[src/rtl/ds_pkg.sv]
// Shared definitions for the delta-sigma interpolating feeder: FSM encoding,
// midscale constant and the two's-complement to offset-binary conversion.
package ds_pkg;

  typedef enum logic [1:0] {
    ST_IDLE,
    ST_PRIME,
    ST_RUN
  } state_e;

  function automatic logic [63:0] midscale(input int nb);
    return 64'(1) << (nb - 1);
  endfunction

  // Flipping the sign bit maps the signed range onto 0..2^w-1 monotonically
  function automatic logic [63:0] offset_bin(input logic [63:0] x, input int w);
    return x ^ (64'(1) << (w - 1));
  endfunction

endpackage

[src/rtl/ds_trig_gen.sv]
// Trigger divider: free-running down-counter producing a one-cycle tick every
// div_i+1 cycles while enabled; held at div_i while disabled.
module ds_trig_gen #(
  parameter int DIV_SIZE = 16
) (
  input  logic                clk_i,
  input  logic                rst_i,
  input  logic                en_i,
  input  logic [DIV_SIZE-1:0] div_i,
  output logic                tick_o
);

  logic [DIV_SIZE-1:0] cnt_q, cnt_d;

  always_comb begin
    cnt_d  = cnt_q;
    tick_o = 1'b0;
    if (!en_i) begin
      cnt_d = div_i;
    end else if (cnt_q == '0) begin
      tick_o = 1'b1;
      cnt_d  = div_i;
    end else begin
      cnt_d = cnt_q - DIV_SIZE'(1);
    end
  end

  always_ff @(posedge clk_i or posedge rst_i) begin
    if (rst_i) cnt_q <= '0;
    else       cnt_q <= cnt_d;
  end

endmodule

[src/rtl/ds_interp_feeder.sv]
// Sample-rate feeder for the delta-sigma DAC: accepts signed PCM, converts to
// offset-binary and linearly interpolates by 2^INTERP_LOG2, one word per trigger.
module ds_interp_feeder
  import ds_pkg::*;
#(
  parameter int DATA_SIZE   = 16,
  parameter int NB_BIT      = 32,
  parameter int INTERP_LOG2 = 2,
  parameter int DIV_SIZE    = 16
) (
  input  logic                 clk_i,
  input  logic                 rst_i,
  input  logic                 enable_i,
  input  logic [DIV_SIZE-1:0]  div_i,
  input  logic [DATA_SIZE-1:0] data_i,
  input  logic                 data_en_i,
  output logic                 data_rdy_o,
  output logic [NB_BIT-1:0]    data_o,
  output logic                 trig_o,
  output logic                 underflow_o,
  input  logic                 clr_underflow_i
);

  localparam int AW = DATA_SIZE + INTERP_LOG2;
  localparam int PW = (INTERP_LOG2 > 0) ? INTERP_LOG2 : 1;
  localparam int SH = NB_BIT - AW;
  localparam logic [PW-1:0]     PH_LAST = PW'((1 << INTERP_LOG2) - 1);
  localparam logic [NB_BIT-1:0] MID     = NB_BIT'(midscale(NB_BIT));

  state_e                      state_q, state_d;
  logic [DATA_SIZE-1:0]        nxt_q, nxt_d;
  logic                        nxt_v_q, nxt_v_d;
  logic [DATA_SIZE-1:0]        cur_q, cur_d;
  logic signed [DATA_SIZE:0]   stp_q, stp_d;
  logic [AW-1:0]               acc_q, acc_d;
  logic [PW-1:0]               ph_q, ph_d;
  logic [NB_BIT-1:0]           data_q, data_d;
  logic                        trig_q, trig_d;
  logic                        uf_q, uf_d;

  logic                        run_en;
  logic                        tick;
  logic                        accept;
  logic                        load_out;
  logic                        uf_set;
  logic [DATA_SIZE-1:0]        u;

  assign run_en     = enable_i && (state_q != ST_IDLE);
  assign data_rdy_o = run_en && !nxt_v_q;
  assign accept     = data_en_i && data_rdy_o;
  assign u          = DATA_SIZE'(offset_bin(64'(data_i), DATA_SIZE));

  ds_trig_gen #(
    .DIV_SIZE(DIV_SIZE)
  ) u_trig_gen (
    .clk_i (clk_i),
    .rst_i (rst_i),
    .en_i  (run_en),
    .div_i (div_i),
    .tick_o(tick)
  );

  // Segment sequencing: the step is added 2^L-1 times, then the accumulator is
  // re-anchored to the exact target so rounding never drifts across segments.
  always_comb begin
    state_d  = state_q;
    nxt_d    = nxt_q;
    nxt_v_d  = nxt_v_q;
    cur_d    = cur_q;
    stp_d    = stp_q;
    acc_d    = acc_q;
    ph_d     = ph_q;
    data_d   = data_q;
    trig_d   = 1'b0;
    load_out = 1'b0;
    uf_set   = 1'b0;

    case (state_q)
      ST_IDLE: begin
        nxt_v_d = 1'b0;
        ph_d    = '0;
        if (enable_i) state_d = ST_PRIME;
      end
      ST_PRIME: begin
        if (tick) begin
          trig_d = 1'b1;
          if (nxt_v_q) begin
            cur_d    = nxt_q;
            acc_d    = AW'(nxt_q) << INTERP_LOG2;
            stp_d    = '0;
            nxt_v_d  = 1'b0;
            ph_d     = '0;
            load_out = 1'b1;
            state_d  = ST_RUN;
          end
        end
      end
      ST_RUN: begin
        if (tick) begin
          trig_d   = 1'b1;
          load_out = 1'b1;
          if (ph_q != PH_LAST) begin
            acc_d = acc_q + AW'(stp_q);
            ph_d  = ph_q + PW'(1);
          end else begin
            acc_d = AW'(cur_q) << INTERP_LOG2;
            ph_d  = '0;
            if (nxt_v_q) begin
              stp_d   = $signed({1'b0, nxt_q}) - $signed({1'b0, cur_q});
              cur_d   = nxt_q;
              nxt_v_d = 1'b0;
            end else begin
              stp_d  = '0;
              uf_set = 1'b1;
            end
          end
        end
      end
      default: state_d = ST_IDLE;
    endcase

    if (load_out) data_d = NB_BIT'(acc_d) << SH;

    if (accept) begin
      nxt_d   = u;
      nxt_v_d = 1'b1;
    end

    // Disabling overrides everything and discards the pending sample
    if (!enable_i) begin
      state_d = ST_IDLE;
      nxt_v_d = 1'b0;
    end

    if (uf_set)               uf_d = 1'b1;
    else if (clr_underflow_i) uf_d = 1'b0;
    else                      uf_d = uf_q;
  end

  always_ff @(posedge clk_i or posedge rst_i) begin
    if (rst_i) begin
      state_q <= ST_IDLE;
      nxt_q   <= '0;
      nxt_v_q <= 1'b0;
      cur_q   <= '0;
      stp_q   <= '0;
      acc_q   <= '0;
      ph_q    <= '0;
      data_q  <= MID;
      trig_q  <= 1'b0;
      uf_q    <= 1'b0;
    end else begin
      state_q <= state_d;
      nxt_q   <= nxt_d;
      nxt_v_q <= nxt_v_d;
      cur_q   <= cur_d;
      stp_q   <= stp_d;
      acc_q   <= acc_d;
      ph_q    <= ph_d;
      data_q  <= data_d;
      trig_q  <= trig_d;
      uf_q    <= uf_d;
    end
  end

  assign data_o      = data_q;
  assign trig_o      = trig_q;
  assign underflow_o = uf_q;

endmodule

[config.mk]
export PLATFORM = ihp-sg13g2
export DESIGN_NAME = ds_interp_feeder
export DESIGN_NICKNAME = d
export VERILOG_FILES = /design/src/rtl/ds_pkg.sv /design/src/rtl/ds_trig_gen.sv /design/src/rtl/ds_interp_feeder.sv
export SDC_FILE = /design/constraint.sdc
export NUM_CORES = 1
export LEC_CHECK = 0
export ABC_AREA = 1
export BUFFER_PORTS_ARGS = -buffer_cell sg13g2_buf_2
export CAP_MARGIN = 40
export CORE_MARGIN = 20
export CORE_UTILIZATION = 45
export CTS_BUF_LIST = sg13g2_buf_4 sg13g2_buf_8
export DETAILED_ROUTE_END_ITERATION = 16
export GPL_ROUTABILITY_DRIVEN = 0
export PLACE_DENSITY = 0.74
export SYNTH_ARGS = -nofsm -noshare
export SYNTH_HDL_FRONTEND = slang
export SYNTH_SLANG_ARGS = --single-unit
[constraint.sdc]
create_clock -name clk_i -period 6.6 [get_ports clk_i]
set_input_delay 0.66 -clock clk_i [delete_from_list [all_inputs] [get_ports clk_i]]
set_output_delay 0.66 -clock clk_i [all_outputs]
set_load 0.005 [all_outputs]
[ihp-sg13g2_excerpts/config.mk]
# Some lines of ihp-sg13g2/config.mk
# The design's config.mk overrides what is set with ?=.
export DONT_USE_CELLS += \
sg13g2_lgcp_1 \
sg13g2_sighold \
sg13g2_slgcp_1 \
sg13g2_dfrbp_2
export CORE_MARGIN ?= 17.5
export PLACE_DENSITY ?= 0.65
export MIN_ROUTING_LAYER    ?= Metal2
export MAX_ROUTING_LAYER    ?= Metal5
[ihp-sg13g2_excerpts/tech.lef]
# Some lines of ihp-sg13g2/lef/sg13g2_tech.lef
LAYER Metal1
  TYPE ROUTING ;
  DIRECTION HORIZONTAL ;
  PITCH 0.42 ;
  WIDTH 0.16 ;
END Metal1
LAYER Metal2
  TYPE ROUTING ;
  DIRECTION VERTICAL ;
  PITCH 0.48 ;
  WIDTH 0.20 ;
END Metal2
LAYER Metal3
  TYPE ROUTING ;
  DIRECTION HORIZONTAL ;
  PITCH 0.42 ;
  WIDTH 0.20 ;
END Metal3
LAYER Metal4
  TYPE ROUTING ;
  DIRECTION VERTICAL ;
  PITCH 0.48 ;
  WIDTH 0.20 ;
END Metal4
LAYER Metal5
  TYPE ROUTING ;
  DIRECTION HORIZONTAL ;
  PITCH 0.42 ;
  WIDTH 0.20 ;
END Metal5
# Some lines of ihp-sg13g2/lef/sg13g2_stdcell.lef
SITE CoreSite
  CLASS CORE ;
  SIZE 0.48 BY 3.78 ;
END CoreSite
[ihp-sg13g2_excerpts/setRC.tcl]
# Some lines of ihp-sg13g2/setRC.tcl
# Resistance in kohm and capacitance in pF, per um of wire. Final timing uses extracted values instead.
set_layer_rc -layer Metal2 -resistance 2.53519E-03 -capacitance 1.69121E-04
set_layer_rc -layer Metal3 -resistance 1.54329E-03 -capacitance 1.82832E-04
set_layer_rc -layer Metal4 -resistance 6.31424E-04 -capacitance 1.66454E-04
set_layer_rc -layer Metal5 -resistance 6.84051E-04 -capacitance 8.57431E-05
set_wire_rc -signal -resistance 2.07259E-03 -capacitance 1.73072E-04
set_wire_rc -clock -resistance 2.48603E-03 -capacitance 1.44812E-04
[ihp-sg13g2_excerpts/cells.lib]
/* Excerpt of the cell library that the flow read, with its values unchanged. Cells: for some kinds
   of gate, the type with the most total area after synthesis of run 1. Some cells of the worst
   setup path after layout of run 1 are included. Delay tables are given for some arcs of that path,
   cut to the rows and columns near its slews and loads. Other cells, attributes and tables are
   omitted. */
/* ihp-sg13g2/lib/sg13g2_stdcell_typ_1p20V_25C.lib */
library (sg13g2_stdcell_typ_1p20V_25C) {
  delay_model : table_lookup;
  capacitive_load_unit (1,pf);
  leakage_power_unit : "1pW";
  time_unit : "1ns";
  voltage_unit : "1V";
  nom_temperature : 25;
  nom_voltage : 1.2;
  operating_conditions (sg13g2_stdcell_typ_1p20V_25C) {
    process : 1;
    temperature : 25;
    voltage : 1.2;
  }
  lu_table_template (TIMING_DELAY_7x7ds1) {
    variable_1 : input_net_transition;
    variable_2 : total_output_net_capacitance;
  }
  cell (sg13g2_buf_1) {
    area : 7.2576;
    pin (X) {
      direction : "output";
      function : "A";
      timing () {
        related_pin : "A";
        timing_sense : positive_unate;
        timing_type : combinational;
        cell_fall (TIMING_DELAY_7x7ds1) {
          index_1 ("0.0186, 0.0966, 0.174");
          index_2 ("0.0234, 0.039, 0.0648");
          values ( \
            "0.107891, 0.142774, 0.200168", \
            "0.142136, 0.177085, 0.234525", \
            "0.163464, 0.198522, 0.256115" \
          );
        }
      }
    }
    pin (A) {
      direction : "input";
      capacitance : 0.00226339;
      rise_capacitance : 0.00229273;
      fall_capacitance : 0.00223405;
    }
  }
  cell (sg13g2_dfrbpq_1) {
    area : 48.9888;
    cell_leakage_power : 510.516;
    pin (Q) {
      direction : "output";
      function : "IQ";
      timing () {
        related_pin : "CLK";
        timing_sense : non_unate;
        timing_type : rising_edge;
        cell_fall (TIMING_DELAY_7x7ds1) {
          index_1 ("0.0186, 0.0966, 0.174");
          index_2 ("0.001, 0.0234");
          values ( \
            "0.154285, 0.209118", \
            "0.191894, 0.246853", \
            "0.217177, 0.272107" \
          );
        }
      }
    }
    pin (CLK) {
      direction : "input";
      capacitance : 0.00276968;
      rise_capacitance : 0.00296935;
      fall_capacitance : 0.00253673;
    }
    pin (D) {
      direction : "input";
      capacitance : 0.00141962;
      rise_capacitance : 0.00140953;
      fall_capacitance : 0.00142972;
    }
    pin (RESET_B) {
      direction : "input";
      capacitance : 0.00508666;
      rise_capacitance : 0.00509659;
      fall_capacitance : 0.00507838;
    }
    ff (IQ,IQN) {
      clear : "RESET_B'";
      clocked_on : "CLK";
      next_state : "D";
    }
  }
  cell (sg13g2_inv_2) {
    area : 7.2576;
    pin (Y) {
      direction : "output";
      function : "!(A)";
      timing () {
        related_pin : "A";
        timing_sense : negative_unate;
        timing_type : combinational;
        cell_fall (TIMING_DELAY_7x7ds1) {
          index_1 ("0.0186, 0.0966, 0.174");
          index_2 ("0.001, 0.0468, 0.078");
          values ( \
            "0.0173028, 0.0716669, 0.106156", \
            "0.0342181, 0.117249, 0.15504", \
            "0.0429622, 0.15119, 0.195612" \
          );
        }
      }
    }
    pin (A) {
      direction : "input";
      capacitance : 0.00567488;
      rise_capacitance : 0.0057764;
      fall_capacitance : 0.00557335;
    }
  }
  cell (sg13g2_nand2_1) {
    area : 7.2576;
    cell_leakage_power : 81.2456;
    pin (Y) {
      direction : "output";
      function : "!(A*B)";
    }
    pin (A) {
      direction : "input";
      capacitance : 0.00288593;
      rise_capacitance : 0.00292764;
      fall_capacitance : 0.00284422;
    }
    pin (B) {
      direction : "input";
      capacitance : 0.00297812;
      rise_capacitance : 0.00309603;
      fall_capacitance : 0.0028602;
    }
  }
  cell (sg13g2_nand2b_2) {
    area : 14.5152;
    pin (Y) {
      direction : "output";
      function : "!(!A_N*B)";
      timing () {
        related_pin : "B";
        timing_sense : negative_unate;
        timing_type : combinational;
        cell_fall (TIMING_DELAY_7x7ds1) {
          index_1 ("0.0186, 0.0966");
          index_2 ("0.001, 0.0468");
          values ( \
            "0.0274965, 0.129096", \
            "0.0485484, 0.170376" \
          );
        }
      }
    }
    pin (A_N) {
      direction : "input";
      capacitance : 0.00219968;
      rise_capacitance : 0.00223209;
      fall_capacitance : 0.00216728;
    }
    pin (B) {
      direction : "input";
      capacitance : 0.00561566;
      rise_capacitance : 0.00570838;
      fall_capacitance : 0.00552294;
    }
  }
  cell (sg13g2_nor2_2) {
    area : 10.8864;
    pin (Y) {
      direction : "output";
      function : "!(A+B)";
      timing () {
        related_pin : "B";
        timing_sense : negative_unate;
        timing_type : combinational;
        cell_rise (TIMING_DELAY_7x7ds1) {
          index_1 ("0.0186, 0.0966");
          index_2 ("0.001, 0.0234, 0.039");
          values ( \
            "0.0310609, 0.0993172, 0.144975", \
            "0.0515849, 0.133242, 0.179925" \
          );
        }
      }
    }
    pin (A) {
      direction : "input";
      capacitance : 0.00580332;
      rise_capacitance : 0.0057576;
      fall_capacitance : 0.00584904;
    }
    pin (B) {
      direction : "input";
      capacitance : 0.00560432;
      rise_capacitance : 0.00575112;
      fall_capacitance : 0.00545751;
    }
  }
  cell (sg13g2_o21ai_1) {
    area : 9.072;
    cell_leakage_power : 126.64;
    pin (Y) {
      direction : "output";
      function : "!((A1+A2)*B1)";
      timing () {
        related_pin : "A2";
        timing_sense : negative_unate;
        timing_type : combinational;
        cell_rise (TIMING_DELAY_7x7ds1) {
          index_1 ("0.0186, 0.0966");
          index_2 ("0.001, 0.0234");
          values ( \
            "0.0584838, 0.216364", \
            "0.0878974, 0.251992" \
          );
        }
      }
    }
    pin (A1) {
      direction : "input";
      capacitance : 0.00337155;
      rise_capacitance : 0.00346418;
      fall_capacitance : 0.00327892;
    }
    pin (A2) {
      direction : "input";
      capacitance : 0.0033406;
      rise_capacitance : 0.00352754;
      fall_capacitance : 0.00315366;
    }
    pin (B1) {
      direction : "input";
      capacitance : 0.00320963;
      rise_capacitance : 0.00329962;
      fall_capacitance : 0.00311964;
    }
  }
  cell (sg13g2_or3_1) {
    area : 12.7008;
    pin (X) {
      direction : "output";
      function : "(A+B+C)";
      timing () {
        related_pin : "A";
        timing_sense : positive_unate;
        timing_type : combinational;
        cell_fall (TIMING_DELAY_7x7ds1) {
          index_1 ("0.0186, 0.0966");
          index_2 ("0.001, 0.0234");
          values ( \
            "0.132965, 0.207909", \
            "0.159973, 0.235072" \
          );
        }
      }
    }
    pin (A) {
      direction : "input";
      capacitance : 0.00259423;
      rise_capacitance : 0.00260481;
      fall_capacitance : 0.00258366;
    }
    pin (B) {
      direction : "input";
      capacitance : 0.00252763;
      rise_capacitance : 0.00256438;
      fall_capacitance : 0.00249088;
    }
    pin (C) {
      direction : "input";
      capacitance : 0.00240308;
      rise_capacitance : 0.00249939;
      fall_capacitance : 0.00230678;
    }
  }
}
### Word-level counts from Yosys, hierarchy flattened

Index checks and enable logic that the tools add are counted.
Widths: inputs -> output; s select.

| word-level totals | value |
|---|---|
| register bits | 108 |
| latch bits | 0 |
| bits in writable memories | 0 |
| ROM bits | 0 |
| output and inout bits | 35 |
| word-level logic and storage cells | 92 |
| memories kept | 0 |

| cells by class | value |
|---|---|
| $add $sub $neg | 4 |
| multiply operators | 0 |
| div/mod/pow operators | 0 |
| $lt $le $gt $ge | 0 |
| equal/unequal tests | 14 |
| shift operators | 0 |
| muxes and demuxes | 46 |
| bitwise gates (word level) | 1 |
| reductions and logical operators | 16 |

Operators by type and width:

| operator | count |
|---|---|
| $mux 16 | 6 |
| $mux 17 | 5 |
| $mux 18 | 4 |
| $pmux 18 s2 | 1 |
| $pmux 17 s2 | 1 |
| $pmux 16 s2 | 1 |
| $add 18x18->18 | 1 |
| $mux 1 | 17 |
| $sub 16x16->17 | 1 |
| $logic_not 16->1 | 1 |
| $sub 16x1->16 const B | 1 |
| $mux 2 | 7 |
| $ne 2x2->1 const B | 6 |
| $ne 4x4->1 const B | 3 |
| $pmux 2 s3 | 2 |
| $reduce_and 4->1 | 3 |
| $ne 3x3->1 const B | 2 |
| $reduce_bool 2->1 | 3 |
| $ne 5x1->1 const B | 1 |
| $reduce_and 5->1 | 1 |
| $logic_and 1x1->1 | 3 |
| $pmux 1 s3 | 1 |
| $reduce_and 3->1 | 1 |
| $reduce_bool 3->1 | 1 |
| other kinds (8) | 8 |

### Logic depth before layout (Yosys ltp)

Gate-level depths: netlist of run 1.

| logic depth | value |
|---|---|
| depth in word-level cells | 7 |
| gate-level depth with buffers | 31 |
| gate-level depth less buffers | 29 |

### Cells and area by module

A second synthesis of run 1 with hierarchy kept.

| second synthesis, totals | value |
|---|---|
| cells, all modules | 786 |
| area, all modules | 10936.9 um2 |

By module, submodules not included:

| module | instances | cells each | area an instance (um2) | sequential area each (um2) |
|---|---|---|---|---|
| ds_interp_feeder | 1 | 672 | 9300.3 | 4507.0 |
| ds_trig_gen | 1 | 114 | 1636.6 | 783.8 |

### Worst setup path before layout of run 1

OpenSTA, ideal clock, no wires.

| timing | value |
|---|---|
| kind | register -> register |
| start point | reg u_trig_gen.cnt_q[0] |
| end point | reg stp_q[0] |
| data arrival time | 2144 ps |
| required time | 6473 ps |
| setup slack | 4329 ps |
| cell stages (with the launch flop) | 31 |
| buffers on the path | 2 |
| cell sequence | dfrbpq_1 > or3_1 > nor2_2 > inv_2 > nor2_2 > inv_2 > nor2_2 > nand3b_1 > nor2_1 > inv_2 > nor2_2 > inv_2 > nor2_2 > inv_2 > nor2_2 > inv_2 > nor2_2 > inv_2 > nor2_2 > nand2b_2 > nor2_2 > inv_2 > nor2_2 > inv_2 > nor3_2 > buf_4 > inv_4 > nor2_2 > nand2_2 > buf_4 > o21ai_1 |

| between the ends | value |
|---|---|
| word-level cells in the longest chain between the ends | 5 |
| elaborated cells on any way between the ends | 6 |
| classes of those cells | eq/ne: 2; mux: 2; reduce/logical: 2 |

RTL lines:

| what | line | RTL |
|---|---|---|
| start: declaration | ds_trig_gen.sv:13 | `logic [DIV_SIZE-1:0] cnt_q, cnt_d;` |
| start signal: assignment | ds_trig_gen.sv:30 | `else cnt_q <= cnt_d;` |
| $logic_not 16->1 * | ds_trig_gen.sv:20 | `end else if (cnt_q == '0) begin` |
| $mux 1 * | ds_trig_gen.sv:20 |  |
| $mux 1 * | ds_trig_gen.sv:18 | `if (!en_i) begin` |
| $ne 2x2->1 (no line) | -- |  |
| $reduce_and 5->1 (no line) * | -- |  |
| end signal: assignment | ds_interp_feeder.sv:157 | `stp_q <= stp_d;` |
| end: declaration | ds_interp_feeder.sv:34 | `logic signed [DATA_SIZE:0] stp_q, stp_d;` |

Every way passes the cells marked *; elsewhere a longest branch is shown, timed or not.
A chain may end at the register's enable or synchronous reset.

### Worst setup path in the final report of run 1

| timing | value |
|---|---|
| start point | reg u_trig_gen.cnt_q[0] |
| end point | reg stp_q[15] |

The elaborated chain is that of the path after synthesis.

### The excerpt's cells in the synthesized netlist of run 1

Cells by type:

| library cell | count | area (um2) |
|---|---|---|
| dfrbpq_1 | 108 | 5290.8 |
| nand2_1 | 138 | 1001.5 |
| o21ai_1 | 79 | 716.7 |
| buf_1 | 29 | 210.5 |
| nor2_2 | 12 | 130.6 |
| inv_2 | 10 | 72.6 |
| nand2b_2 | 1 | 14.5 |
| or3_1 | 1 | 12.7 |
| types not in the excerpt (22) | 399 | 3359.8 |
| total | 777 | 10809.7 |

### Worst setup path after layout of run 1, arc by arc

With extracted wires. A load is pins plus wire; the timer also models wire resistance, so a delay can differ from the table's value at that load.

| launch | value |
|---|---|
| kind | register -> register |
| clock arrival at the launching flip-flop | 0.2348 ns |

Arcs:

| library cell | pins | transitions | wire delay to the input (ns) | input slew (ns) | output load (pF) | arc delay (ns) | output arrival (ns) |
|---|---|---|---|---|---|---|---|
| dfrbpq_1 | CLK -> Q | rise -> fall | 0.0000 | 0.0316 | 0.0179 | 0.2018 | 0.4366 |
| or3_1 | A -> X | fall -> fall | 0.0002 | 0.0626 | 0.0142 | 0.1922 | 0.6289 |
| nor2_2 | B -> Y | fall -> rise | 0.0001 | 0.0674 | 0.0066 | 0.0631 | 0.6921 |
| inv_2 | A -> Y | rise -> fall | 0.0001 | 0.0522 | 0.0142 | 0.0438 | 0.7360 |
| nor2_2 | B -> Y | fall -> rise | 0.0001 | 0.0325 | 0.0064 | 0.0516 | 0.7877 |
| inv_2 | A -> Y | rise -> fall | 0.0000 | 0.0453 | 0.0147 | 0.0422 | 0.8299 |
| nor2_2 | B -> Y | fall -> rise | 0.0001 | 0.0320 | 0.0154 | 0.0799 | 0.9099 |
| nand3b_1 | B -> Y | rise -> fall | 0.0001 | 0.0800 | 0.0122 | 0.1471 | 1.0572 |
| nor2_1 | B -> Y | fall -> rise | 0.0001 | 0.1259 | 0.0061 | 0.0977 | 1.1550 |
| inv_2 | A -> Y | rise -> fall | 0.0000 | 0.0863 | 0.0138 | 0.0541 | 1.2091 |
| nor2_2 | B -> Y | fall -> rise | 0.0001 | 0.0377 | 0.0062 | 0.0527 | 1.2620 |
| inv_2 | A -> Y | rise -> fall | 0.0000 | 0.0455 | 0.0136 | 0.0407 | 1.3027 |
| [7 not listed] | -- | -- | -- | -- | -- | -- | -- |
| nand2b_2 | B -> Y | rise -> fall | 0.0001 | 0.0569 | 0.0155 | 0.0731 | 1.7545 |
| nor2_2 | B -> Y | fall -> rise | 0.0002 | 0.0622 | 0.0132 | 0.0836 | 1.8383 |
| inv_2 | A -> Y | rise -> fall | 0.0001 | 0.0755 | 0.0108 | 0.0457 | 1.8842 |
| nor2_2 | B -> Y | fall -> rise | 0.0001 | 0.0312 | 0.0222 | 0.1010 | 1.9852 |
| inv_2 | A -> Y | rise -> fall | 0.0003 | 0.1085 | 0.0089 | 0.0506 | 2.0361 |
| nor3_2 | C -> Y | fall -> rise | 0.0000 | 0.0336 | 0.0450 | 0.2503 | 2.2864 |
| inv_4 | A -> Y | rise -> fall | 0.0007 | 0.3064 | 0.0231 | 0.0832 | 2.3703 |
| nor2_2 | B -> Y | fall -> rise | 0.0002 | 0.0628 | 0.0390 | 0.1644 | 2.5349 |
| nand2_2 | A -> Y | rise -> fall | 0.0005 | 0.1744 | 0.0293 | 0.1499 | 2.6854 |
| buf_1 | A -> X | fall -> fall | 0.0006 | 0.1233 | 0.0260 | 0.1551 | 2.8411 |
| nand2b_1 | A_N -> Y | fall -> fall | 0.0002 | 0.0874 | 0.0042 | 0.1048 | 2.9461 |
| o21ai_1 | A2 -> Y | fall -> rise | 0.0000 | 0.0442 | 0.0016 | 0.0727 | 3.0188 |

| end of the path | value |
|---|---|
| data arrival time | 3.0188 ns |
| required time | 6.7098 ns |
| setup slack | 3.6911 ns |

==> impl_table.tex, run 1 <==
\begin{tabular}{lr}
\hline
Metric & Value \\
\hline
\multicolumn{2}{l}{\textbf{Synthesis}} \\
Synth Cell Area & 0.0108 sq mm \\
Post-synth top cells & nand2\_1, dfrbpq\_1, inv\_1, nor2\_1, o21ai\_1 \\
Synth area leader & dfrbpq\_1 \\
Post-synthesis area per instance & 13.9 sq um \\
Share of Yosys cell area claimed by the top area cell type & 48.9\% \\
Most frequently used cell type in the post-synthesis netlist & nand2\_1 \\
Flops \& latches, synth & 108 \\
Count of cell types in the netlist & 30 \\
Top\_reg\_cell synth & dfrbpq\_1 \\
Synthesis warning total & 1 \\
Cell count after synthesis & 777 \\
Share of synthesized area occupied by flip-flops and latches & 48.9\% \\
Leading post-synthesis cells by cell area & dfrbpq\_1, nand2\_1, o21ai\_1 \\
\multicolumn{2}{l}{\textbf{Clock tree}} \\
Root Buffer Master & buf\_8 \\
Insertion delay of the later-clocked pin in the worst-skew pair & 240 ps \\
Sink Count & 108 \\
Number of gates given a new drive strength after cts & 0 \\
Clock tree from TritonCTS & built \\
Cts-stage hold buffer count & 0 \\
Max clock buf depth & 2 \\
Number of buffers inserted by post-CTS setup repair & 0 \\
CTS buffer count & 17 \\
CTS H-Tree Depth & 4 \\
Clock input transition at the sequential cells of the worst setup and hold paths & 30 ps \\
\multicolumn{2}{l}{\textbf{Layout}} \\
Non-filler cells, final & 875 \\
Count of antenna diodes in the layout & 0 \\
Nets@finish & 910 \\
Synth-to-Final Area Change & 9.80\% \\
Share of final-layout standard cells stronger than drive strength 1 & 11.7\% \\
\multicolumn{2}{l}{\textbf{Detailed routing}} \\
Via count normalized by instance count & 5.78 \\
Top layer in use & Metal4 \\
Number of DRC violations after detailed routing & 0 \\
Final wirelength & 19800 um \\
Metal4 wirelength from detailed routing & 485 um \\
Residual antenna-violating net count after detailed routing & 0 \\
Routed vias & 5060 \\
WL Metal3 & 9380 um \\
DRT Metal2 WL & 9980 um \\
Starting DRT DRC Count & 236 \\
Routed wirelength normalized by instance count & 22.7 um \\
Detailed Routing Iterations Pass 1 & 4 \\
\multicolumn{2}{l}{\textbf{Die}} \\
Core Region & 0.0234 sq mm \\
Die Span Y & 195 um \\
Row cnt & 40 \\
Tapcell count & 0 \\
Number of I/O pins & 72 \\
Horiz. Die Dim & 195 um \\
Floorplan die area & 0.0380 sq mm \\
Initial Utilization & 46.3\% \\
\multicolumn{2}{l}{\textbf{Worst setup path}} \\
Critical path capture point type & register \\
Delay contributed by the slowest stage of the critical path & 250 ps \\
Maximum fanout encountered on the critical timing path & 7 \\
Slowest stage cell, crit path & nor3\_2 \\
Startpoint type of the worst setup path & register \\
Critical Path Most Common Cell & nor2\_2 \\
Arrival time of the worst setup path & 3020 ps \\
Endpoint required time on the critical path & 6710 ps \\
CP Class & register to register \\
\multicolumn{2}{l}{\textbf{Place}} \\
Post-DP HPWL & 15800 um \\
Cell Count Post-Placement & 854 \\
I/O Buffers & 57 \\
\multicolumn{2}{l}{\textbf{Timing}} \\
Clock skew & 4.34 ps \\
Worst slew margin relative to its limit & 78.4\% \\
Final-layout setup total negative slack & 0 ps \\
Worst Max-Slew Pin Slew & 541 ps \\
Part of the cycle the worst path needs & 44.1\% \\
Unrepaired setup endpoints after global routing & false \\
Max-fanout violation count & 1 \\
Upper clock frequency limit & 344 MHz \\
Number of setup violations in the final report & 0 \\
Final Hold Vio Count & 0 \\
Min Clock Period, post-route & 2910 ps \\
Final Slew Violations & 0 \\
\multicolumn{2}{l}{\textbf{Global routing}} \\
Initial antenna violation count & 0 \\
Remaining global-route overflow & 0 \\
Pin count of the biggest net entering global routing & 17 \\
Overall fraction of global-route tracks in use & 7.14\% \\
Wire length of the first global-routing pass & 31400 um \\
Via count of the first global-routing pass & 5165 \\
\multicolumn{2}{l}{\textbf{Power}} \\
Total power divided by cell area & 117 mW/mm\^{}2 \\
Leakage power summed over all cells & 772 nW \\
Worst supply voltage drop on vdd & 1.81 mV \\
\multicolumn{2}{l}{\textbf{Outcome}} \\
Violated checks & fanout limit \\
Status & finished, violations left \\
\multicolumn{2}{l}{\textbf{Hold path}} \\
Class of the tightest hold or removal check & register to register \\
\multicolumn{2}{l}{\textbf{Run}} \\
Max capacitance violation total & 0 \\
\hline
\end{tabular}
==> path summary, 6_finish.rpt <==
| path | start | end | slack (ps) | depth (start not counted) |
|---|---|---|---|---|
| setup / recovery | u_trig_gen.cnt_q[0]$_DFF_PP0_ | stp_q[15]$_DFFE_PP0P_ | 3690 | 30 |
| hold / removal | ph_q[1]$_DFFE_PP0P_ | ph_q[1]$_DFFE_PP0P_ | 290 | 2 |
| setup reg to reg | u_trig_gen.cnt_q[0]$_DFF_PP0_ | stp_q[15]$_DFFE_PP0P_ | 3690 | 30 |
| hold reg to reg | ph_q[1]$_DFFE_PP0P_ | ph_q[1]$_DFFE_PP0P_ | 290 | 2 |
| max in group asynchronous | rst_i | data_o[25]$_DFFE_PP0P_ | 4320 | 9 |
| min in group asynchronous | rst_i | underflow_o$_DFFE_PP0P_ | 690 | 2 |
==> cells by family (layout without fill, tap and decap cells) <==
family,Yosys count,after routing,synth area share [%]
flops,108,108,48.9
other cells,1,14,0.0671
xor+xnor,28,28,3.76
buf+inv,153,238,8.73
compound gates,170,170,14.9
mux,2,2,0.336
simple gates,315,315,23.3
==> per-stage QoR <==
stage	total power, W	utilization (%)	hold slack (ps)	worst slack (ps)	instance area (sq um)
final	0.00138	50.8	286	3690	11900
after global routing	0.00143	50.8	310	3440	11900
after CTS	0.00139	50.8	291	3700	11900
after detailed placement	0.00104	49.0	282	3710	11400
after global placement	0.00104	49.0	272	3860	11400
after floorplan	0.00101	-	261	3880	10900
==> final cells by class <==
| class | count | area [sq um] |
|---|---|---|
| Clock buffer | 17 | 401 |
| Inverter | 119 | 671 |
| Fill cell | 1375 | 11500 |
| Multi-Input combinational cell | 515 | 4570 |
| Timing Repair Buffer | 98 | 815 |
| Tie cell | 14 | 102 |
| Clock inverter | 4 | 21.8 |
| Sequential cell | 108 | 5290 |
==> critical path, delay by kind of cell, from the launching register on <==
family | cells | cell delay [ps]
AND/OR/NAND/NOR | 18 | 1830
AO/OA/AOI/OAI | 1 | 70
buffers and inverters | 11 | 640
flip-flops | 1 | 200
==> power breakdown <==
part | switching (W) | internal, W | total [W]
registers | 0.0000173 | 0.000911 | 0.000928
clock network | 0.000156 | 0.000190 | 0.000347
logic | 0.0000645 | 0.0000437 | 0.000108
==> state kept, by name, indices dropped and copies added (netlist names) <==
signal	cells
underflow_o	1
nxt_v_q	1
stp_q	17
trig_o	1
cur_q	16
nxt_q	16
ph_q	2
data_o	18
u_trig_gen.cnt_q	16
state_q	2
acc_q	18
==> per-layer routing <==
metal   up-vias  GRT usage [%]
Metal1     2723              -
Metal2     2237           16.6
Metal3      100           12.4
Metal4        0              0
Metal5        -              0
==> cell usage in the layout, fill, tap and decap left out, types with 2 or more instances in the layout <==
master    Yosys  layout
nand3_1      34      34
o21ai_1      79      79
inv_1       108     112
tielo         1      14
nor2_2       12      12
xor2_1        8       8
buf_1        29      41
nand3b_1      5       5
nor3_1        2       2
nand2b_1     22      22
mux2_1        2       2
a21o_1       12      12
buf_2         2      57
dfrbpq_1    108     108
inv_2        10      10
xnor2_1      20      20
nand2_1     138     138
a22oi_1      13      13
buf_8         0      17
nor2b_1       4       4
a21oi_1      66      66
nor3_2        2       2
nand2_2       2       2
nor2_1       89      89
No activity file was read; power rests on OpenSTA's default activity.
==> run 2: changes to the inputs <==
- clock period: 6.6 -> 3.04 ns (I/O delays scaled with it)
==> run 2 against run 1 <==
Critical endpoint is now cur_q[10]$_DFFE_PP0P_. First-iteration DRC count down 12%. Clock power increased by 110%. Combinational power up 120%. Critical path depth decreased by 4. Sequential power up 120%. Highest routed layer is now Metal5. Setup slack worse by 3400 ps. Count of clock-buffer cells in the layout unchanged. The run still ends with fanout limit unresolved. Wire length increased by 0.13%. Cell count increased by 0.23%. Core utilization up 0.070 points.
==> impl_table.tex, run 2 (same netlist as run 1, synthesis figures left out) <==
\begin{tabular}{lr}
\hline
Metric & Value \\
\hline
\multicolumn{2}{l}{\textbf{Outcome}} \\
Status & finished, violations left \\
Violated checks & fanout limit \\
\multicolumn{2}{l}{\textbf{Hold path}} \\
Count of cells along the worst hold path & 2 \\
Class of the tightest hold or removal check & input port to register \\
\multicolumn{2}{l}{\textbf{Clock tree}} \\
CTS H-Tree Depth & 4 \\
Clock input transition at the sequential cells of the worst setup and hold paths & 30 ps \\
Insertion delay of the later-clocked pin in the worst-skew pair & 240 ps \\
Sink Count & 108 \\
CTS buffer count & 17 \\
Max clock buf depth & 2 \\
Root Buffer Master & buf\_8 \\
Clock tree from TritonCTS & built \\
Number of buffers inserted by post-CTS setup repair & 0 \\
Cts-stage hold buffer count & 0 \\
Number of gates given a new drive strength after cts & 0 \\
\multicolumn{2}{l}{\textbf{Detailed routing}} \\
Final wirelength & 19900 um \\
Starting DRT DRC Count & 208 \\
Routed wirelength normalized by instance count & 22.7 um \\
WL Metal3 & 9450 um \\
Metal4 wirelength from detailed routing & 733 um \\
Number of DRC violations after detailed routing & 0 \\
DRT Metal2 WL & 9650 um \\
Detailed Routing Iterations Pass 1 & 4 \\
Via count normalized by instance count & 5.78 \\
Routed vias & 5070 \\
Residual antenna-violating net count after detailed routing & 0 \\
\multicolumn{2}{l}{\textbf{Layout}} \\
Non-filler cells, final & 877 \\
Commonest non-fill, non-tap cells in the layout & nand2\_1, inv\_1, dfrbpq\_1 \\
Leading cell type in the layout, fill and taps excluded & nand2\_1 \\
Post-route core utilization & 50.9\% \\
Share of final-layout standard cells stronger than drive strength 1 & 11.7\% \\
Synth-to-Final Area Change & 9.95\% \\
Multi-input combinational cell area & 0.00457 sq mm \\
Count of antenna diodes in the layout & 0 \\
Flip-flop and latch area & 0.00529 sq mm \\
Nets@finish & 912 \\
Total of fill cells in the finished design & 1387 \\
\multicolumn{2}{l}{\textbf{Worst setup path}} \\
Maximum fanout encountered on the critical timing path & 8 \\
Arrival time of the worst setup path & 2810 ps \\
Startpoint type of the worst setup path & register \\
CP Class & register to register \\
Critical path capture point type & register \\
Depth of the worst register-to-register path & 26 \\
Endpoint required time on the critical path & 3140 ps \\
\multicolumn{2}{l}{\textbf{Power}} \\
Worst supply voltage drop on vdd & 8.42 mV \\
Total power divided by cell area & 252 mW/mm\^{}2 \\
Leakage power summed over all cells & 768 nW \\
\multicolumn{2}{l}{\textbf{Die}} \\
Row cnt & 40 \\
Floorplan die area & 0.0380 sq mm \\
Core Region & 0.0234 sq mm \\
Number of I/O pins & 72 \\
Die Span Y & 195 um \\
Horiz. Die Dim & 195 um \\
Tapcell count & 0 \\
Initial Utilization & 46.3\% \\
\multicolumn{2}{l}{\textbf{Place}} \\
Post-DP HPWL & 16000 um \\
I/O Buffers & 57 \\
Cell Count Post-Placement & 856 \\
\multicolumn{2}{l}{\textbf{Global routing}} \\
Remaining global-route overflow & 0 \\
Overall fraction of global-route tracks in use & 7.18\% \\
Wire length of the first global-routing pass & 31800 um \\
Via count of the first global-routing pass & 5226 \\
Initial antenna violation count & 0 \\
Pin count of the biggest net entering global routing & 17 \\
\multicolumn{2}{l}{\textbf{Timing}} \\
Clock skew & 9.09 ps \\
Part of the cycle the worst path needs & 89.2\% \\
Worst Max-Slew Pin Slew & 290 ps \\
Final Slew Violations & 0 \\
Min Clock Period, post-route & 2710 ps \\
Hold Slack & 208 ps \\
Final Hold Vio Count & 0 \\
Number of setup violations in the final report & 0 \\
Final-layout setup total negative slack & 0 ps \\
Unrepaired setup endpoints after global routing & false \\
Max-fanout violation count & 1 \\
Worst slew margin relative to its limit & 88.4\% \\
Upper clock frequency limit & 369 MHz \\
\multicolumn{2}{l}{\textbf{Run}} \\
Max capacitance violation total & 0 \\
\hline
\end{tabular}
run 2: cell count changes in the layout (fill, tap and decap cells not counted), sizes merged:
cell / previous run / this run
buf: 115 / 117
run 2: routing by layer:
metal,track usage [%],part of all wire [%],vias to the layer above
Metal1,-,-,2722
Metal2,16.4,49,2236
Metal3,12.6,48,106
Metal4,0.0928,3.7,6
Metal5,0,0.14,-
run 2: area by class of cell:
| class | instances | share of cell area [%] |
|---|---|---|
| clock inverters | 4 | 0.183 |
| tie cells | 14 | 0.855 |
| flip-flops and latches | 108 | 44.5 |
| clock buffers | 17 | 3.37 |
| inverters | 119 | 5.65 |
| multi-input cells | 515 | 38.4 |
| repair buffers | 100 | 6.99 |
run 2: per-stage QoR:
stage | power, W | area, sq um | setup slack, ps
after detailed placement | 0.00227 | 11500 | 374
after global placement | 0.00226 | 11500 | 532
after CTS | 0.00301 | 11900 | 352
after floorplan | 0.00220 | 10900 | 673
final | 0.00299 | 11900 | 330
after global routing | 0.00309 | 11900 | 82.8
run 2: path summary, 6_finish.rpt:
| check | from | to | slack [ps] |
|---|---|---|---|
| min | clr_underflow_i | underflow_o$_DFFE_PP0P_ | 210 |
| min in group asynchronous | rst_i | u_trig_gen.cnt_q[10]$_DFF_PP0_ | 400 |
| min reg2reg | ph_q[1]$_DFFE_PP0P_ | ph_q[1]$_DFFE_PP0P_ | 280 |
| max in group asynchronous | rst_i | acc_q[5]$_DFF_PP0_ | 1930 |
| max | u_trig_gen.cnt_q[0]$_DFF_PP0_ | cur_q[10]$_DFFE_PP0P_ | 330 |
| max reg2reg | u_trig_gen.cnt_q[0]$_DFF_PP0_ | cur_q[10]$_DFFE_PP0P_ | 330 |
run 2: power by group:
group          total (W)  internal (W)  switching, W
logic           0.000234     0.0000946      0.000139
registers        0.00202       0.00198     0.0000381
clock network   0.000743      0.000412      0.000331
run 2: critical path, stage by stage, from the launching register on:
cell      delay, ps
dfrbpq_1        200
or3_1           200
nor2_2           70
inv_2            40
nor2_2           50
inv_2            40
nor2_2           70
nand3b_1        140
nor2_1          100
inv_2            50
nor2_2           50
inv_2            40
nor2_2           50
inv_2            40
nor2_2           50
inv_2            40
nor2_2           80
inv_2            60
nor2_2           60
nand2b_2         70
nor2_2           90
nand2_1         120
nor3_2          140
nand3_1         290
buf_2           190
buf_1           150
o21ai_1         100
==> run 3: changes to the inputs <==
- REMOVE_ABC_BUFFERS: not set -> 1
==> run 3 against run 2 <==
Largest cell class unchanged. Flip-flop and latch count unchanged. The run still ends with fanout limit unresolved. Critical path type unchanged. Critical path depth grew 2. Wire length up 0.61%. Clock skew decreased by 4.0 ps. Register-to-register slack hardly changed.
==> impl_table.tex, run 3 (same netlist as run 1, synthesis figures left out) <==
\begin{tabular}{lr}
\hline
Metric & Value \\
\hline
\multicolumn{2}{l}{\textbf{Timing}} \\
Worst slew margin relative to its limit & 88.7\% \\
Worst Max-Slew Pin Slew & 284 ps \\
Minimum setup slack in the final design & 325 ps \\
Part of the cycle the worst path needs & 89.3\% \\
Final Slew Violations & 0 \\
Upper clock frequency limit & 368 MHz \\
Final-layout setup total negative slack & 0 ps \\
Final Hold Vio Count & 0 \\
Max-fanout violation count & 1 \\
Unrepaired setup endpoints after global routing & false \\
Min Clock Period, post-route & 2710 ps \\
Clock skew & 5.04 ps \\
Number of setup violations in the final report & 0 \\
\multicolumn{2}{l}{\textbf{Place}} \\
Cell Count Post-Placement & 858 \\
Area after DPL & 0.0115 sq mm \\
Post-DP HPWL & 15900 um \\
Post-Place Worst Slack & 328 ps \\
I/O Buffers & 57 \\
\multicolumn{2}{l}{\textbf{Worst setup path}} \\
Endpoint required time on the critical path & 3150 ps \\
Delay contributed by the slowest stage of the critical path & 240 ps \\
Worst r2r src & u\_trig\_gen.cnt\_q[0]\$\_DFF\_PP0\_ \\
Slowest stage cell, crit path & buf\_1 \\
R2R setup slack & 330 ps \\
Critical Path Most Common Cell & nor2\_2 \\
Startpoint type of the worst setup path & register \\
CP Class & register to register \\
Depth of the worst register-to-register path & 28 \\
Maximum fanout encountered on the critical timing path & 8 \\
Arrival time of the worst setup path & 2830 ps \\
Critical path capture point type & register \\
Timing endpoint of the critical path & data\_o[18]\$\_DFFE\_PP0P\_ \\
Worst r2r dst & data\_o[18]\$\_DFFE\_PP0P\_ \\
Critical Path Source & u\_trig\_gen.cnt\_q[0]\$\_DFF\_PP0\_ \\
\multicolumn{2}{l}{\textbf{Layout}} \\
Synth-to-Final Area Change & 10.1\% \\
Nets@finish & 914 \\
Commonest non-fill, non-tap cells in the layout & nand2\_1, inv\_1, dfrbpq\_1 \\
Layout Cell Area excl Fill & 0.0119 sq mm \\
Post-route core utilization & 50.9\% \\
Share of final-layout standard cells stronger than drive strength 1 & 11.6\% \\
Total of fill cells in the finished design & 1395 \\
Non-filler cells, final & 879 \\
Leading cell type in the layout, fill and taps excluded & nand2\_1 \\
Count of antenna diodes in the layout & 0 \\
\multicolumn{2}{l}{\textbf{Clock tree}} \\
Number of gates given a new drive strength after cts & 0 \\
Max clock buf depth & 2 \\
CTS H-Tree Depth & 4 \\
Sink Count & 108 \\
Root Buffer Master & buf\_8 \\
CTS buffer count & 17 \\
Insertion delay of the later-clocked pin in the worst-skew pair & 240 ps \\
Clock tree from TritonCTS & built \\
Cts-stage hold buffer count & 0 \\
Clock input transition at the sequential cells of the worst setup and hold paths & 30 ps \\
Number of buffers inserted by post-CTS setup repair & 0 \\
\multicolumn{2}{l}{\textbf{Detailed routing}} \\
Final wirelength & 20000 um \\
Residual antenna-violating net count after detailed routing & 0 \\
Routed wirelength normalized by instance count & 22.7 um \\
Number of DRC violations after detailed routing & 0 \\
Detailed Routing Iterations Pass 1 & 4 \\
Starting DRT DRC Count & 241 \\
Via count normalized by instance count & 5.72 \\
Routed vias & 5026 \\
\multicolumn{2}{l}{\textbf{Die}} \\
Die Span Y & 195 um \\
Floorplan die area & 0.0380 sq mm \\
Tapcell count & 0 \\
Core Region & 0.0234 sq mm \\
Horiz. Die Dim & 195 um \\
Number of I/O pins & 72 \\
Row cnt & 40 \\
Initial Utilization & 46.3\% \\
\multicolumn{2}{l}{\textbf{Hold path}} \\
Hold Path Origin & clr\_underflow\_i \\
Class of the tightest hold or removal check & input port to register \\
Count of cells along the worst hold path & 2 \\
\multicolumn{2}{l}{\textbf{Power}} \\
Share of power burned in the clock network & 25.2\% \\
Total internal power & 0.00248 W \\
Total power divided by cell area & 252 mW/mm\^{}2 \\
Net load switching power & 0.000518 W \\
Switching power share of the total & 17.2\% \\
Leakage power summed over all cells & 766 nW \\
Combinational power share & 7.7\% \\
Worst supply voltage drop on vdd & 8.71 mV \\
Seq pwr share & 67.0\% \\
\multicolumn{2}{l}{\textbf{Run}} \\
Max capacitance violation total & 0 \\
\multicolumn{2}{l}{\textbf{Global routing}} \\
Remaining global-route overflow & 0 \\
Via count of the first global-routing pass & 5080 \\
Pin count of the biggest net entering global routing & 17 \\
Initial antenna violation count & 0 \\
Wire length of the first global-routing pass & 31900 um \\
Overall fraction of global-route tracks in use & 7.24\% \\
\multicolumn{2}{l}{\textbf{Outcome}} \\
Status & finished, violations left \\
Violated checks & fanout limit \\
\hline
\end{tabular}
-- run 3: power groups by stage --
stage,clock network (W),registers (W),logic [W]
after detailed placement,0,0.00203,0.000232
after global routing,0.000818,0.00202,0.000265
after floorplan,0,0.00203,0.000165
final,0.000758,0.00201,0.000232
after CTS,0.000770,0.00201,0.000233
after global placement,0,0.00203,0.000230
-- run 3: stage by stage --
stage,total power (W),hold slack (ps)
floorplan,0.00219,261
global placement,0.00226,274
detailed placement,0.00226,276
CTS,0.00302,195
global route,0.00310,196
finish,0.00300,208
-- run 3: cell type report --
| class | instances | area, sq um | area share [%] |
|---|---|---|---|
| clock buffers | 17 | 401 | 3.37 |
| clock inverters | 4 | 21.8 | 0.183 |
| inverters | 119 | 671 | 5.64 |
| flip-flops and latches | 108 | 5290 | 44.5 |
| tie cells | 14 | 102 | 0.854 |
| multi-input cells | 515 | 4570 | 38.4 |
| repair buffers | 102 | 844 | 7.09 |
-- run 3: worst min-delay path by stage --
stage / slack [ps] / to
6_report: 210 / underflow_o$_DFFE_PP0P_
2_1_floorplan: 260 / ph_q[1]$_DFFE_PP0P_
3_5_place_dp: 280 / ph_q[1]$_DFFE_PP0P_
5_1_grt: 200 / nxt_q[15]$_DFFE_PP0P_
3_3_place_gp: 270 / ph_q[1]$_DFFE_PP0P_
4_1_cts: 200 / nxt_q[15]$_DFFE_PP0P_
-- run 3: worst max-delay path, delay by kind of cell, from the launching register on --
family / cells / cell delay (ps)
simple gates: 15 / 1250
buf+inv: 12 / 1030
flops: 1 / 200
compound gates: 1 / 80
-- run 3: per-layer routing --
metal / routed length (um) / share of wire, % / global-route usage [%] / up-vias
Metal1: - / - / - / 2733
Metal2: 10500 / 53 / 17.9 / 2202
Metal3: 8890 / 44 / 11.7 / 89
Metal4: 565 / 2.8 / 0.0464 / 2
Metal5: 2 / 0.010 / 0 / -
